`src/rtl/mem_arb_pkg.sv`:
```
// Shared types and default geometry for the data-memory arbiter.
// Round-robin selection is enabled by defining MEM_ARB_ROUND_ROBIN_EN.
package mem_arb_pkg;

  localparam int MEM_WORDS_DEFAULT   = 41;
  localparam int STACK_WORDS_DEFAULT = 40;

  typedef enum logic [1:0] {
    IDLE,
    ISSUE,
    WAIT,
    RESP
  } arb_state_t;

  typedef logic req_id_t;

endpackage

```
`src/rtl/mem_addr_check.sv`:
```
// Combinational signed range check for a data-memory word address.
// Valid span is -STACK_WORDS .. MEM_WORDS-1; negatives address the stack.
module mem_addr_check import mem_arb_pkg::*; #(
  parameter int MEM_WORDS   = MEM_WORDS_DEFAULT,
  parameter int STACK_WORDS = STACK_WORDS_DEFAULT
) (
  input  logic [31:0] addr,
  output logic        in_range
);

  localparam logic signed [31:0] LOW_ADDR  = -STACK_WORDS;
  localparam logic signed [31:0] HIGH_ADDR = MEM_WORDS - 1;

  assign in_range = ($signed(addr) >= LOW_ADDR) && ($signed(addr) <= HIGH_ADDR);

endmodule

```
`src/rtl/data_mem_arbiter.sv`:
```
// Two-requester arbiter/sequencer for the single-ported data memory.
// Define MEM_ARB_ROUND_ROBIN_EN for round-robin ties; default is fixed r0 priority.
module data_mem_arbiter import mem_arb_pkg::*; #(
  parameter int MEM_WORDS   = MEM_WORDS_DEFAULT,
  parameter int STACK_WORDS = STACK_WORDS_DEFAULT
) (
  input  logic        clock,
  input  logic        reset,
  input  logic        r0_req,
  input  logic        r0_we,
  input  logic [31:0] r0_addr,
  input  logic [31:0] r0_wdata,
  output logic        r0_gnt,
  output logic        r0_rsp_valid,
  output logic        r0_rsp_err,
  output logic [31:0] r0_rdata,
  input  logic        r1_req,
  input  logic        r1_we,
  input  logic [31:0] r1_addr,
  input  logic [31:0] r1_wdata,
  output logic        r1_gnt,
  output logic        r1_rsp_valid,
  output logic        r1_rsp_err,
  output logic [31:0] r1_rdata,
  output logic [31:0] mem_addr,
  output logic [31:0] mem_wdata,
  output logic        mem_we,
  output logic        mem_re,
  input  logic [31:0] mem_rdata
);

  arb_state_t  state, state_nxt;
  req_id_t     sel_id, lat_id;
  logic        any_req, sel_we, sel_in_range;
  logic        lat_we, lat_in_range;
  logic [31:0] sel_addr, sel_wdata;
  logic        accept, resp_now, resp_err;
  logic [31:0] resp_rdata;

  assign any_req = r0_req | r1_req;

`ifdef MEM_ARB_ROUND_ROBIN_EN
  // Pointer to the requester served last; starts at r1 so r0 wins the first tie.
  req_id_t last_id;

  always_ff @(posedge clock) begin
    if (reset)
      last_id <= 1'b1;
    else if (accept)
      last_id <= sel_id;
  end

  assign sel_id = (r0_req && r1_req) ? ~last_id : ~r0_req;
`else
  assign sel_id = ~r0_req;
`endif

  assign sel_we    = sel_id ? r1_we    : r0_we;
  assign sel_addr  = sel_id ? r1_addr  : r0_addr;
  assign sel_wdata = sel_id ? r1_wdata : r0_wdata;

  mem_addr_check #(
    .MEM_WORDS   (MEM_WORDS),
    .STACK_WORDS (STACK_WORDS)
  ) u_addr_check (
    .addr     (sel_addr),
    .in_range (sel_in_range)
  );

  always_ff @(posedge clock) begin
    if (reset)
      state <= IDLE;
    else
      state <= state_nxt;
  end

  always_comb begin
    state_nxt  = state;
    accept     = 1'b0;
    resp_now   = 1'b0;
    resp_err   = 1'b0;
    resp_rdata = '0;
    case (state)
      IDLE: begin
        if (any_req) begin
          accept    = 1'b1;
          state_nxt = ISSUE;
        end
      end
      ISSUE: begin
        if (lat_in_range && !lat_we) begin
          state_nxt = WAIT;
        end else begin
          state_nxt = RESP;
          resp_now  = 1'b1;
          resp_err  = ~lat_in_range;
        end
      end
      WAIT: begin
        state_nxt  = RESP;
        resp_now   = 1'b1;
        resp_rdata = mem_rdata;
      end
      RESP:    state_nxt = IDLE;
      default: state_nxt = IDLE;
    endcase
  end

  // Strobes and responses are registered so they line up with the state they belong to.
  always_ff @(posedge clock) begin
    if (reset) begin
      r0_gnt       <= 1'b0;
      r1_gnt       <= 1'b0;
      r0_rsp_valid <= 1'b0;
      r1_rsp_valid <= 1'b0;
      r0_rsp_err   <= 1'b0;
      r1_rsp_err   <= 1'b0;
      r0_rdata     <= '0;
      r1_rdata     <= '0;
      mem_we       <= 1'b0;
      mem_re       <= 1'b0;
      mem_addr     <= '0;
      mem_wdata    <= '0;
      lat_id       <= 1'b0;
      lat_we       <= 1'b0;
      lat_in_range <= 1'b0;
    end else begin
      r0_gnt       <= accept && !sel_id;
      r1_gnt       <= accept &&  sel_id;
      mem_we       <= accept &&  sel_we && sel_in_range;
      mem_re       <= accept && !sel_we && sel_in_range;
      r0_rsp_valid <= resp_now && !lat_id;
      r1_rsp_valid <= resp_now &&  lat_id;
      r0_rsp_err   <= resp_now && !lat_id && resp_err;
      r1_rsp_err   <= resp_now &&  lat_id && resp_err;
      if (accept) begin
        lat_id       <= sel_id;
        lat_we       <= sel_we;
        lat_in_range <= sel_in_range;
        mem_addr     <= sel_addr;
        mem_wdata    <= sel_wdata;
      end
      if (resp_now && !lat_id)
        r0_rdata <= resp_rdata;
      if (resp_now && lat_id)
        r1_rdata <= resp_rdata;
    end
  end

endmodule
```
`config.mk`:
```
export PLATFORM = asap7
export DESIGN_NAME = data_mem_arbiter
export DESIGN_NICKNAME = d
export VERILOG_FILES = /design/src/rtl/mem_arb_pkg.sv /design/src/rtl/mem_addr_check.sv /design/src/rtl/data_mem_arbiter.sv
export SDC_FILE = /design/constraint.sdc
export NUM_CORES = 1
export LEC_CHECK = 0
export BUFFER_PORTS_ARGS = -buffer_cell BUFx2_ASAP7_75t_R
export CORE_MARGIN = 1
export CORE_UTILIZATION = 45
export CORNER = TC
export DETAILED_ROUTE_END_ITERATION = 7
export MAX_ROUTING_LAYER = M5
export PLACE_DENSITY = 0.86
export SYNTH_ARGS = -nofsm -noshare
export SYNTH_HDL_FRONTEND = slang
export SYNTH_SLANG_ARGS = --single-unit
```
`constraint.sdc`:
```
# times in ps, capacitances in fF
create_clock -name clock -period 220 [get_ports clock]
set_input_delay 11 -clock clock [delete_from_list [all_inputs] [get_ports clock]]
set_output_delay 11 -clock clock [all_outputs]
set_load 5 [all_outputs]
```
`asap7_excerpts/config.mk`:
```
# Some lines of asap7/config.mk
# A value set with ?= is a default, which the design's own settings replace.
export DONT_USE_CELLS          = *x1p*_ASAP7* *xp*_ASAP7*
export DONT_USE_CELLS          += SDF* ICG*
export PLACE_DENSITY ?= 0.60
export MIN_ROUTING_LAYER       ?= M2
export MIN_CLK_ROUTING_LAYER   ?= M4
export MAX_ROUTING_LAYER       ?= M7
```
`asap7_excerpts/tech.lef`:
```
# Some lines of asap7/lef/asap7_tech_1x_201209.lef
LAYER M2
  TYPE ROUTING ;
  DIRECTION HORIZONTAL ;
  WIDTH 0.018 ;
  PITCH 0.045 0.036 ;
END M2
LAYER M3
  TYPE ROUTING ;
  DIRECTION VERTICAL ;
  PITCH 0.036 ;
  WIDTH 0.018 ;
END M3
LAYER M4
  TYPE ROUTING ;
  DIRECTION HORIZONTAL ;
  PITCH 0.048 ;
  WIDTH 0.024 ;
END M4
LAYER M5
  TYPE ROUTING ;
  DIRECTION VERTICAL ;
  PITCH 0.048 ;
  WIDTH 0.024 ;
END M5
LAYER M6
  TYPE ROUTING ;
  DIRECTION HORIZONTAL ;
  PITCH 0.064 ;
  WIDTH 0.032 ;
END M6
LAYER M7
  TYPE ROUTING ;
  DIRECTION VERTICAL ;
  PITCH 0.064 ;
  WIDTH 0.032 ;
  TYPE ROUTING ;
  DIRECTION VERTICAL ;
END M7
# Some lines of asap7/lef/asap7sc7p5t_28_R_1x_220121a.lef
SITE asap7sc7p5t
  CLASS CORE ;
  SIZE 0.054 BY 0.270 ;
END asap7sc7p5t
```
`asap7_excerpts/setRC.tcl`:
```
# Some lines of asap7/setRC.tcl
# kohm/um and fF/um, for estimates until the routed wires are extracted.
set_layer_rc -layer M2 -resistance 4.62311E-02 -capacitance 1.84542E-01
set_layer_rc -layer M3 -resistance 3.63251E-02 -capacitance 1.53955E-01
set_layer_rc -layer M4 -resistance 2.03083E-02 -capacitance 1.89434E-01
set_layer_rc -layer M5 -resistance 1.93005E-02 -capacitance 1.71593E-01
set_layer_rc -layer M6 -resistance 1.18619E-02 -capacitance 1.76146E-01
set_layer_rc -layer M7 -resistance 1.25311E-02 -capacitance 1.47030E-01
set_wire_rc -signal -resistance 3.23151E-02 -capacitance 1.73323E-01
set_wire_rc -clock -resistance 5.13971E-02 -capacitance 1.44549E-01
```
`asap7_excerpts/cells.lib`:
```
/* Parts of the Liberty data used for synthesis and timing (excerpt, values as in the source).
   Cells: for some kinds of gate, the type with the most instances after synthesis of run 1. Some
   cells of the worst setup path after layout of run 1 are included. Some of that path's arcs have
   their delay table, in full. Further tables are examples, with their first few index points only.
   All files have the units and conditions of the first. Everything else is left out. */
/* asap7/lib/NLDM/asap7sc7p5t_INVBUF_RVT_TT_nldm_220122.lib.gz */
library (asap7sc7p5t_INVBUF_RVT_TT_nldm_211120) {
  delay_model : table_lookup;
  capacitive_load_unit (1,ff);
  leakage_power_unit : "1pW";
  time_unit : "1ps";
  voltage_unit : "1V";
  nom_temperature : 25;
  nom_voltage : 0.7;
  operating_conditions (PVT_0P7V_25C) {
    process : 1;
    temperature : 25;
    voltage : 0.7;
  }
  lu_table_template (delay_template_7x7_x1) {
    variable_1 : input_net_transition;
    variable_2 : total_output_net_capacitance;
  }
  cell (BUFx6f_ASAP7_75t_R) {
    area : 0.1458;
    pin (Y) {
      direction : output;
      function : "A";
      timing () {
        related_pin : "A";
        timing_sense : positive_unate;
        timing_type : combinational;
        cell_rise (delay_template_7x7_x1) {
          index_1 ("5, 10, 20, 40, 80, 160, 320");
          index_2 ("2.88, 5.76, 11.52, 23.04, 46.08, 92.16, 184.32");
          values ( \
            "14.6889, 17.1104, 21.3629, 29.3102, 44.8283, 75.684, 137.297", \
            "16.4199, 18.8364, 23.095, 31.0416, 46.5694, 77.4367, 139.047", \
            "19.7255, 22.1322, 26.3731, 34.3126, 49.7557, 80.5637, 142.182", \
            "24.7103, 27.1907, 31.4782, 39.4574, 54.9336, 85.8037, 147.427", \
            "31.5073, 34.1041, 38.4662, 46.4557, 61.9693, 92.7839, 154.335", \
            "40.4254, 43.3018, 47.886, 55.9021, 71.342, 102.21, 164.215", \
            "51.7087, 55.0676, 60.1395, 68.4044, 83.7605, 114.497, 176.085" \
          );
        }
      }
    }
    pin (A) {
      direction : input;
      capacitance : 1.20287;
    }
  }
  cell (INVx1_ASAP7_75t_R) {
    area : 0.04374;
    leakage_power () {
      value : 51.1588;
    }
    pin (Y) {
      direction : output;
      function : "!A";
    }
    pin (A) {
      direction : input;
      capacitance : 0.619928;
    }
  }
}
/* asap7/lib/NLDM/asap7sc7p5t_SEQ_RVT_TT_nldm_220123.lib */
library (asap7sc7p5t_SEQ_RVT_TT_nldm_220123) {
  lu_table_template (delay_template_7x7) {
    variable_1 : input_net_transition;
    variable_2 : total_output_net_capacitance;
  }
  power_lut_template (passive_power_template_7x1) {
    variable_1 : input_transition_time;
  }
  cell (DFFHQNx1_ASAP7_75t_R) {
    area : 0.2916;
    leakage_power () {
      value : 229.737;
    }
    pin (QN) {
      direction : output;
      function : "IQN";
      timing () {
        related_pin : "CLK";
        timing_sense : non_unate;
        timing_type : rising_edge;
        cell_fall (delay_template_7x7) {
          index_1 ("5, 10, 20, 40, 80, 160, 320");
          index_2 ("0.72, 1.44, 2.88, 5.76, 11.52, 23.04, 46.08");
          values ( \
            "45.3965, 50.6291, 58.9449, 71.3712, 92.0028, 130.155, 205.035", \
            "47.1353, 52.3665, 60.6831, 73.1098, 93.7363, 131.906, 206.78", \
            "50.4067, 55.6394, 63.9543, 76.3841, 97.0178, 135.181, 210.049", \
            "56.0443, 61.2689, 69.5821, 82.014, 102.663, 140.816, 215.688", \
            "63.7522, 69.0054, 77.3232, 89.7627, 110.403, 148.556, 223.446", \
            "74.2208, 79.4393, 87.7537, 100.194, 120.85, 159.017, 233.905", \
            "88.24, 93.4425, 101.744, 114.199, 134.848, 173.039, 247.907" \
          );
        }
      }
    }
    pin (CLK) {
      direction : input;
      capacitance : 0.474736;
      internal_power () {
        when : "(!D * !QN)";
        fall_power (passive_power_template_7x1) {
          index_1 ("5, 10");
          values ( \
            "0.573837, 0.570405" \
          );
        }
      }
    }
    pin (D) {
      direction : input;
      capacitance : 0.558822;
    }
    ff (IQN,IQNN) {
      clocked_on : "CLK";
      next_state : "!D";
    }
  }
}
/* asap7/lib/NLDM/asap7sc7p5t_SIMPLE_RVT_TT_nldm_211120.lib.gz */
library (asap7sc7p5t_SIMPLE_RVT_TT_nldm_211120) {
  power_lut_template (power_template_7x7_x1) {
    variable_1 : input_transition_time;
    variable_2 : total_output_net_capacitance;
  }
  cell (AND2x2_ASAP7_75t_R) {
    area : 0.08748;
    leakage_power () {
      value : 149.786;
    }
    pin (Y) {
      direction : output;
      function : "(A * B)";
      internal_power () {
        related_pin : "B";
        rise_power (power_template_7x7_x1) {
          index_1 ("5, 10, 20");
          index_2 ("1.44, 2.88, 5.76");
          values ( \
            "0.175097, 0.183024, 0.191141", \
            "0.171715, 0.179555, 0.187858", \
            "0.165623, 0.170173, 0.177414" \
          );
        }
      }
    }
    pin (A) {
      direction : input;
      capacitance : 0.483326;
    }
    pin (B) {
      direction : input;
      capacitance : 0.526322;
    }
  }
}
```
## Use of the excerpt's cells after synthesis of run 1

Cells by type:

| library cell | number | area (sq um) |
|---|---|---|
| INVx1 | 142 | 6.211 |
| DFFHQNx1 | 141 | 41.116 |
| AND2x2 | 100 | 8.748 |
| BUFx6f | 5 | 0.729 |
| types not in the excerpt (24) | 387 | 38.579 |
| all cells | 775 | 95.382 |

## Cell delays on the worst setup path of the routed design of run 1

With extracted wires. A load is pins plus wire; the timer also models wire resistance, so a delay can differ from the table's value at that load.

| launch | value |
|---|---|
| path kind | register to register |
| clock arrival at the launching flip-flop | 82.3 ps |

Arcs:

| library cell | pins | edges | wire delay to the input (ps) | slew at the input (ps) | fanout | load (fF) | cell delay (ps) |
|---|---|---|---|---|---|---|---|
| DFFHQNx1 | CLK -> QN | rise -> fall | 0.0 | 14.7 | 4 | 2.92 | 62.2 |
| OA211x2 | B -> Y | fall -> fall | 0.5 | 35.8 | 3 | 2.46 | 48.8 |
| OAI21x1 | A2 -> Y | fall -> rise | 0.3 | 19.2 | 2 | 2.09 | 19.5 |
| BUFx6f | A -> Y | rise -> rise | 0.2 | 26.4 | 27 | 18.35 | 29.7 |
| AO32x1 | B1 -> Y | rise -> rise | 7.1 | 40.4 | 1 | 0.97 | 34.5 |
| AND2x2 | B -> Y | rise -> rise | 0.1 | 16.5 | 1 | 0.77 | 21.3 |

| at the end point | value |
|---|---|
| arrival | 306.6 ps |
| required time | 288.9 ps |
| path slack | -17.7 ps |

==> results of run 1 <==
metrics by stage:
stage               instance area [sq um]  utilization (%)  setup TNS [ps]  setup slack [ps]  std cells
global placement                      121             58.0            -855             -17.9       1166
finish                                153             73.4           -1088             -17.7       1503
global route                          153             73.4           -1942             -22.5       1503
detailed placement                    121             58.0           -1092             -20.7       1166
CTS                                   146             70.1            -662             -15.0       1443
floorplan                            95.6                -           -1356             -24.2        775
cells by family after synthesis:
logic type	count (synthesis)
buffers and inverters	207
AOI/OAI and AO/OA	220
and+or+nand+nor	207
DFF	141
sequential cells by signal (all words and copies together), names as in the netlist:
register / count
r0_rdata: 32
r0_rsp_err: 1
r0_rsp_valid: 1
mem_we: 1
r1_gnt: 1
lat_in_range: 1
mem_re: 1
r0_gnt: 1
mem_addr: 32
r1_rdata: 32
state: 2
lat_id: 1
mem_wdata: 32
lat_we: 1
r1_rsp_valid: 1
r1_rsp_err: 1
critical path, cell delays in order (launching register included):
cell,delay [ps]
DFFHQNx1,62
OA211x2,49
OAI21x1,19
BUFx6f,30
AO32x1,35
AND2x2,21
layout make-up:
| class | instances | area share (%) |
|---|---|---|
| well taps | 106 | 2.03 |
| multi-input cells | 427 | 28.7 |
| clock inverters | 8 | 0.612 |
| repair buffers | 654 | 34.0 |
| clock buffers | 24 | 3.53 |
| flip-flops and latches | 141 | 27.0 |
| inverters | 143 | 4.14 |
power breakdown:
group	switching (uW)	internal (uW)	leakage, uW	total [uW]
sequential	46.1	863	0.0315	909
combinational	391	403	0.104	794
clock	328	534	0.00903	862
total	765	1800	0.144	2570
routing by layer:
metal | wire length (microns) | vias up | global-route usage, %
M6 | 0 | 0 | -
M1 | - | 3859 | -
M2 | 1030 | 5140 | 27.5
M7 | 0 | - | -
M3 | 1640 | 1064 | 26.3
M5 | 126 | 0 | 3.25
M4 | 487 | 185 | 5.53
synth_stat cells (3+ instances only):
| master | instances |
|---|---|
| INVx1 | 142 |
| DFFHQNx1 | 141 |
| AND2x2 | 100 |
| AO21x1 | 68 |
| AO32x1 | 66 |
| OA211x2 | 66 |
| NAND2x1 | 61 |
| BUFx2 | 55 |
| AND5x1 | 13 |
| OA21x2 | 12 |
| OR5x1 | 8 |
| OR2x2 | 6 |
| OR4x1 | 6 |
| BUFx6f | 5 |
| AND3x1 | 3 |
| AND4x1 | 3 |
| BUFx3 | 3 |
| NOR2x1 | 3 |
| OA22x2 | 3 |
| OR3x1 | 3 |
placed cells by master, fill, tap and decap left out, drive strengths merged:
cell / count
AO21: 68
AND5: 13
DFFHQN: 141
NOR2: 3
OA211: 66
NAND2: 61
BUF: 678
OA22: 3
OR2: 6
OA21: 12
OR4: 6
CKINVDC: 1
AOI21: 1
AO221: 1
OR3: 3
AND2: 100
INV: 150
AND4: 3
OR5: 8
AND3: 3
AOI211: 1
NAND3: 1
AO32: 66
OA31: 1
OAI21: 1
timing repair:
| item | CTS | global route |
|---|---|---|
| endpoints found under the hold margin | 131 | 19 |
| resized for setup | 16 | 47 |
| hold buffers | 241 | 45 |
| setup endpoints to repair | 120 | 126 |
| setup buffers | 2 | 3 |
| pin swaps | 12 | 23 |
| cloned | 2 | 12 |
worst paths after layout:
check                                start                        end
setup / recovery     state[1]$_SDFFE_PP0P_  r0_rdata[31]$_SDFFE_PP0P_
hold / removal               mem_rdata[26]  r1_rdata[26]$_SDFFE_PP0P_
setup reg to reg     state[1]$_SDFFE_PP0P_  r0_rdata[31]$_SDFFE_PP0P_
hold reg to reg   r1_rdata[9]$_SDFFE_PP0P_   r1_rdata[9]$_SDFFE_PP0P_
==> flow_summary.json, run 1 <==
{
  "diodes": 0,
  "cp_data_arrival_time_ps": 307,
  "ant_nets": 0,
  "regArea_sq_um": 41.1,
  "syn_area_per_cell_sq_um": 0.123,
  "path_class": "flop to flop",
  "clk_latency_ps": 82,
  "vdd_drop_max_mv": 7.41,
  "ioPinCount": 302,
  "ys_seq_elements": 141,
  "clock_skew_ps": 4.61,
  "syn-num-nets": 941,
  "slew_headroom_pct": 74.5,
  "fmax_ghz": 4.21,
  "synth_top_cell_area_share_pct": 43.1,
  "leakage_uw": 0.144,
  "final_nets": 1550,
  "max_cap_violations": 0,
  "cts_inserted_buffers": 17,
  "violations": "setup timing",
  "fin_crit_sh_pct": 108,
  "synth_area_leaders": "DFFHQNx1, AND2x2, AO32x1",
  "drive_above_1_share_pct": 63.9,
  "die_y_microns": 16.6,
  "reg2reg_depth": 5,
  "clk_pin_slew_worst_paths_ps": 15,
  "crit_path_start_kind": "flop",
  "cts.htree.levels": 4,
  "synth_compound_area_share_pct": 24.9,
  "hold_viol_final": 0,
  "setup_violations": 118,
  "async_flop_share_pct": 0,
  "dr.pass1.iters": 6,
  "drtIter0Drc": 272,
  "routabilityCongestion": 0.599,
  "yosysUniqueCellTypes": 28,
  "multi_input_area_sq_um": 43.8,
  "synth_xor_area_share_pct": 0,
  "holdWs_ps": 4.11,
  "worstPathRequired_ps": 289,
  "seq_area_frac_synth_pct": 43.1,
  "yosysWarnings": 1,
  "vias": 10248,
  "core_area_sq_um": 208,
  "synth_comb_area_leader": "compound AO/OA/AOI/OAI gates",
  "grt_usage_pct": 16.7,
  "r2r_slack_ps": -18,
  "crit_fanout": 27,
  "port_buffers": 301,
  "grt_max_degree": 65,
  "std_cell_rows": 53,
  "tightestPinTransition_ps": 81.7,
  "gr-total-overflow": 0,
  "start_util_pct": 45.9,
  "synth_cells": 775,
  "power_uw": 2570,
  "hold_class": "input pin to flop",
  "synthSimpleGateAreaFrac_pct": 19.8,
  "cts.sinks": 141,
  "dieArea_sq_um": 274,
  "wl_microns": 3280,
  "die_w_microns": 16.6,
  "syn-cell-area_sq_um": 95.4,
  "grt_pass1_vias": 9337,
  "ys.flop_type": "DFFHQNx1",
  "synthAdderAreaFrac_pct": 0,
  "status": "complete, but fails checks",
  "drv_slew": 0,
  "viasPerCell": 6.82,
  "drc": 0,
  "grt_pass1_wl_microns": 4650,
  "fin_ws_ps": -17.7,
  "end_kind": "flop",
  "p_per_area_mw_per_mm2": 16800,
  "yosys.area.top_type": "DFFHQNx1",
  "fillers": 737,
  "cts_tree": "done",
  "min_path_cells": 5,
  "place_hpwl_microns": 1880,
  "syn_to_final_growth_pct": 59.9,
  "clk_path_buf_depth": 2,
  "avgRoutedWirePerCell_microns": 2.18,
  "rsz0062_at_grt": "yes",
  "root_buffer": "BUFx4",
  "layout_min_cycle_time_ps": 238
}
Note: power is estimated with default switching activity, not from simulation.
==> run 2: changes to the inputs <==
--- a/config.mk
+++ b/config.mk
@@ -7,11 +7,11 @@
 export LEC_CHECK = 0
 export BUFFER_PORTS_ARGS = -buffer_cell BUFx2_ASAP7_75t_R
 export CORE_MARGIN = 1
-export CORE_UTILIZATION = 45
+export CORE_UTILIZATION = 35
 export CORNER = TC
 export DETAILED_ROUTE_END_ITERATION = 7
 export MAX_ROUTING_LAYER = M5
-export PLACE_DENSITY = 0.86
+export PLACE_DENSITY = 0.72
 export SYNTH_ARGS = -nofsm -noshare
 export SYNTH_HDL_FRONTEND = slang
 export SYNTH_SLANG_ARGS = --single-unit
==> flow_summary.json, run 2 (same netlist as run 1, synthesis figures left out) <==
{
  "use_m2_pct": 23.0,
  "ioPinCount": 302,
  "violations": "setup timing",
  "clock_skew_ps": 4.89,
  "port_buffers": 301,
  "wl_microns": 3040,
  "root_buffer": "BUFx4",
  "crit_fanout": 10,
  "place_hpwl_microns": 1960,
  "wl_m2_microns": 1060,
  "fillers": 1192,
  "rsz0062_at_grt": "yes",
  "routabilityCongestion": 0.603,
  "fmax_ghz": 4.25,
  "crit_path_start_kind": "flop",
  "max_cap_violations": 0,
  "cts_tree": "done",
  "cts.sinks": 141,
  "fin_ws_ps": -15.6,
  "std_cell_rows": 60,
  "drive_above_1_share_pct": 64.0,
  "hold_class": "input pin to flop",
  "drtIter0Drc": 258,
  "viasPerCell": 6.46,
  "end_kind": "flop",
  "clk_path_buf_depth": 2,
  "drv_slew": 0,
  "tightestPinTransition_ps": 80.5,
  "grt_pass1_wl_microns": 4460,
  "path_class": "flop to flop",
  "grt_max_degree": 66,
  "use_m4_pct": 4.54,
  "vdd_drop_max_mv": 7.29,
  "path_cells": "OA211x2 -> OA21x2 -> NOR2x2 -> BUFx6f -> AO32x1",
  "mostFrequentLayoutCells": "BUFx2, INVx1, DFFHQNx1",
  "diodes": 0,
  "grt_busiest_layer": "M2",
  "die_w_microns": 18.5,
  "start_util_pct": 35.7,
  "clk_latency_ps": 83,
  "regArea_sq_um": 41.1,
  "layout_min_cycle_time_ps": 236,
  "p_per_area_mw_per_mm2": 16200,
  "die_y_microns": 18.5,
  "dr.pass1.iters": 4,
  "gr-total-overflow": 0,
  "avgRoutedWirePerCell_microns": 1.99,
  "cts_inserted_buffers": 17,
  "drc": 0,
  "holdWs_ps": 3.35,
  "multi_input_area_sq_um": 43.7,
  "ant_nets": 0,
  "dpl_worst_slack_ps": -21.3,
  "route.m4.wl_microns": 486,
  "dieArea_sq_um": 343,
  "vias": 9872,
  "use_m3_pct": 18.8,
  "place_area_sq_um": 122,
  "final_common_cell": "BUFx2",
  "crit_slowest_cell": "DFFHQNx1",
  "clk_pin_slew_worst_paths_ps": 15,
  "syn_to_final_growth_pct": 59.9,
  "max_stage_delay_ps": 63,
  "power_uw": 2470,
  "leakage_uw": 0.143,
  "setup_violations": 127,
  "cts.htree.levels": 4,
  "grt_usage_pct": 13.0,
  "final_nets": 1562,
  "wl_m3_microns": 1380,
  "status": "complete, but fails checks",
  "cp_data_arrival_time_ps": 304,
  "core_area_sq_um": 267,
  "fin_util_pct": 57.2,
  "stdcell_area_sq_um": 153,
  "worstPathRequired_ps": 288,
  "slew_headroom_pct": 74.8,
  "grt_pass1_vias": 8957,
  "hold_viol_final": 0,
  "fin_crit_sh_pct": 107
}
-- run 2: changes by cell type in the layout (fill, tap and decap cells not counted) --
cell          delta
BUFx10           +3
BUFx12f          -3
BUFx2            +2
BUFx24           -2
BUFx3            +9
BUFx4            +1
BUFx4f           +2
BUFx6f           -1
CKINVDCx5p33     -1
INVx3            +1
INVx6            -1
NAND2x1          +2
NAND2x2          -2
-- run 2: report_power, final --
| group | leakage, uW | switching (uW) | internal [uW] |
|---|---|---|---|
| logic | 0.104 | 379 | 403 |
| clock network | 0.00792 | 309 | 472 |
| registers | 0.0315 | 43.2 | 864 |
-- run 2: critical path: cells and delay by family (launching register included) --
kind            cells  cell delay [ps]
compound gates      3              109
buf+inv             1               26
flops               1               63
simple gates        1               21
-- run 2: path summary, 6_finish.rpt --
kind / startpoint / endpoint / slack (ps) / cells past startpoint
worst max-delay path: state[1]$_SDFFE_PP0P_ / r1_rdata[18]$_SDFFE_PP0P_ / -16 / 5
worst min-delay path: mem_rdata[25] / r1_rdata[25]$_SDFFE_PP0P_ / 3 / 5
worst max register to register: state[1]$_SDFFE_PP0P_ / r1_rdata[18]$_SDFFE_PP0P_ / -16 / 5
worst min register to register: r1_rdata[7]$_SDFFE_PP0P_ / r1_rdata[7]$_SDFFE_PP0P_ / 63 / 2
-- run 2: stage by stage --
step           setup TNS [ps]  cells
3_3_place_gp            -1221   1190
3_5_place_dp            -1421   1190
2_1_floorplan           -1356    775
6_report                -1258   1527
5_1_grt                 -2065   1527
4_1_cts                  -475   1471
-- run 2: final cells by class --
cell class | instances | area share [%]
repair buffers | 666 | 34.4
multi-input cells | 427 | 28.6
clock inverters | 7 | 0.373
flip-flops and latches | 141 | 27.0
well taps | 120 | 2.29
inverters | 143 | 4.14
clock buffers | 23 | 3.17
-- run 2: repair_timing --
| item | in CTS | in global routing |
|---|---|---|
| setup buffers | 3 | 2 |
| endpoints found under the hold margin | 131 | 18 |
| hold buffers | 247 | 42 |
| cloned | 1 | 12 |
| endpoints found under the setup margin | 121 | 122 |
| gates resized for setup | 2 | 47 |
| pin swaps | 9 | 13 |
-- run 2: per-layer routing --
metal  share of wire (%)  up-vias
M2                    35     4947
M5                   3.8        0
M6                     0        0
M1                     -     3881
M4                    16      127
M3                    45      917
M7                     0        -
==> run 3: changes to the inputs <==
--- a/config.mk
+++ b/config.mk
@@ -6,12 +6,14 @@
 export NUM_CORES = 1
 export LEC_CHECK = 0
 export BUFFER_PORTS_ARGS = -buffer_cell BUFx2_ASAP7_75t_R
+export CELL_PAD_IN_SITES_DETAIL_PLACEMENT = 0
+export CELL_PAD_IN_SITES_GLOBAL_PLACEMENT = 1
 export CORE_MARGIN = 1
 export CORE_UTILIZATION = 35
 export CORNER = TC
 export DETAILED_ROUTE_END_ITERATION = 7
 export MAX_ROUTING_LAYER = M5
-export PLACE_DENSITY = 0.72
+export PLACE_DENSITY = 0.86
 export SYNTH_ARGS = -nofsm -noshare
 export SYNTH_HDL_FRONTEND = slang
 export SYNTH_SLANG_ARGS = --single-unit
==> constraint.sdc (replaced) <==
# times in ps, capacitances in fF
create_clock -name clock -period 260 [get_ports clock]
set_input_delay 13 -clock clock [delete_from_list [all_inputs] [get_ports clock]]
set_output_delay 13 -clock clock [all_outputs]
set_load 5 [all_outputs]
==> flow_summary.json, run 3 (same netlist as run 1, synthesis figures left out) <==
{
  "diodes": 0,
  "internal-power_uw": 1420,
  "avgRoutedWirePerCell_microns": 1.91,
  "cts_resized": 0,
  "grt_pass1_vias": 8547,
  "cts.htree.levels": 4,
  "wl_m3_microns": 1230,
  "crit_fanout": 33,
  "gr-total-overflow": 0,
  "crit_slowest_cell": "DFFHQNx1",
  "status": "complete, no violations",
  "clkPwrFrac_pct": 34.2,
  "layout_min_cycle_time_ps": 251,
  "ioPinCount": 302,
  "root_buffer": "BUFx4",
  "clk_path_buf_depth": 2,
  "max_stage_delay_ps": 67,
  "clock_skew_ps": 12.1,
  "std_cell_rows": 60,
  "tightestPinTransition_ps": 84.4,
  "port_buffers": 301,
  "combPwrFrac_pct": 28.3,
  "hold_class": "input pin to flop",
  "setup_violations": 0,
  "worstPathRequired_ps": 333,
  "cts_setup_buffers": 0,
  "vias": 9380,
  "ant_nets": 0,
  "hold_viol_final": 0,
  "fin_crit_sh_pct": 96.7,
  "hold_buffers": 239,
  "p_switching_uw": 608,
  "wl_microns": 2820,
  "wl_m2_microns": 1040,
  "p_seq_share_pct": 37.6,
  "viasPerCell": 6.35,
  "drc": 0,
  "p_sw_share_pct": 29.9,
  "cts_inserted_buffers": 17,
  "routabilityCongestion": 0.604,
  "final_common_cell": "BUFx2",
  "crit_path_start_kind": "flop",
  "tns_ps": 0,
  "max_cap_violations": 0,
  "p_per_area_mw_per_mm2": 14000,
  "place_hpwl_microns": 1920,
  "rsz0062_at_grt": "no",
  "drv_slew": 0,
  "fmax_ghz": 3.98,
  "drtIter0Drc": 296,
  "route.m4.wl_microns": 452,
  "grt_usage_pct": 12.3,
  "mostFrequentLayoutCells": "BUFx2, INVx1, DFFHQNx1",
  "syn_to_final_growth_pct": 52.3,
  "clk_latency_ps": 89,
  "drive_above_1_share_pct": 61.6,
  "core_area_sq_um": 267,
  "final_nets": 1512,
  "cp_data_arrival_time_ps": 324,
  "grt_pass1_wl_microns": 4240,
  "leakage_uw": 0.134,
  "grt_max_degree": 65,
  "cts_tree": "done",
  "start_util_pct": 35.7,
  "holdWs_ps": 1.71,
  "dieArea_sq_um": 343,
  "path_cells": "OA211x2 -> OAI21x1 -> BUFx6f -> AO32x1 -> AND2x2",
  "clk_pin_slew_worst_paths_ps": 16,
  "cts.sinks": 141,
  "die_y_microns": 18.5,
  "slew_headroom_pct": 73.6,
  "dr.pass1.iters": 4,
  "vdd_drop_max_mv": 6.44,
  "end_kind": "flop",
  "path_class": "flop to flop",
  "die_w_microns": 18.5
}
## run 3: area by class of cell
cell class / instances / area [sq um]
clock buffers: 22 / 4.91
inverters: 143 / 6.31
well taps: 120 / 3.50
fillers: 1267 / 122
repair buffers: 616 / 45.9
flip-flops and latches: 141 / 41.1
multi-input cells: 427 / 42.7
clock inverters: 9 / 0.831
## run 3: final timing paths
| path | cells after the start | startpoint | slack (ps) | to |
|---|---|---|---|---|
| setup / recovery | 5 | state[1]$_SDFFE_PP0P_ | 9 | r0_rdata[30]$_SDFFE_PP0P_ |
| hold / removal | 5 | mem_rdata[20] | 2 | r1_rdata[20]$_SDFFE_PP0P_ |
| setup reg to reg | 5 | state[1]$_SDFFE_PP0P_ | 9 | r0_rdata[30]$_SDFFE_PP0P_ |
| hold reg to reg | 2 | r1_rdata[21]$_SDFFE_PP0P_ | 63 | r1_rdata[21]$_SDFFE_PP0P_ |
## run 3: per-stage QoR
step	total power, uW	utilization, %	worst slack (ps)	area [sq um]	std cells
after CTS	2020	53.2	17.0	142	1431
after floorplan	1140	-	6.46	95.4	775
after detailed placement	1280	44.5	10.7	119	1161
final	2030	54.5	8.68	145	1478
after global placement	1280	44.5	13.0	119	1161
after global routing	2080	54.5	0.793	145	1478
## run 3: worst max-delay path: cells and delay by family (launching register included)
kind	cells	cell delay, ps
buf+inv	1	28
compound gates	3	106
simple gates	1	21
flops	1	67
## run 3: power by group through the flow
stage | combinational [uW] | clock [uW] | sequential (uW)
2_1_floorplan | 358 | 0 | 780
3_3_place_gp | 490 | 0 | 785
3_5_place_dp | 493 | 0 | 784
4_1_cts | 559 | 701 | 764
5_1_grt | 598 | 721 | 766
6_report | 574 | 695 | 764
## run 3: routing by layer
layer  vias to the layer above  global-route usage [%]  share of wire, %
M7                           -                       -                 0
M6                           0                       -                 0
M5                           0                    2.45               3.5
M4                         118                    5.00                16
M3                         733                    17.2                44
M2                        4746                    22.1                37
M1                        3783                       -                 -
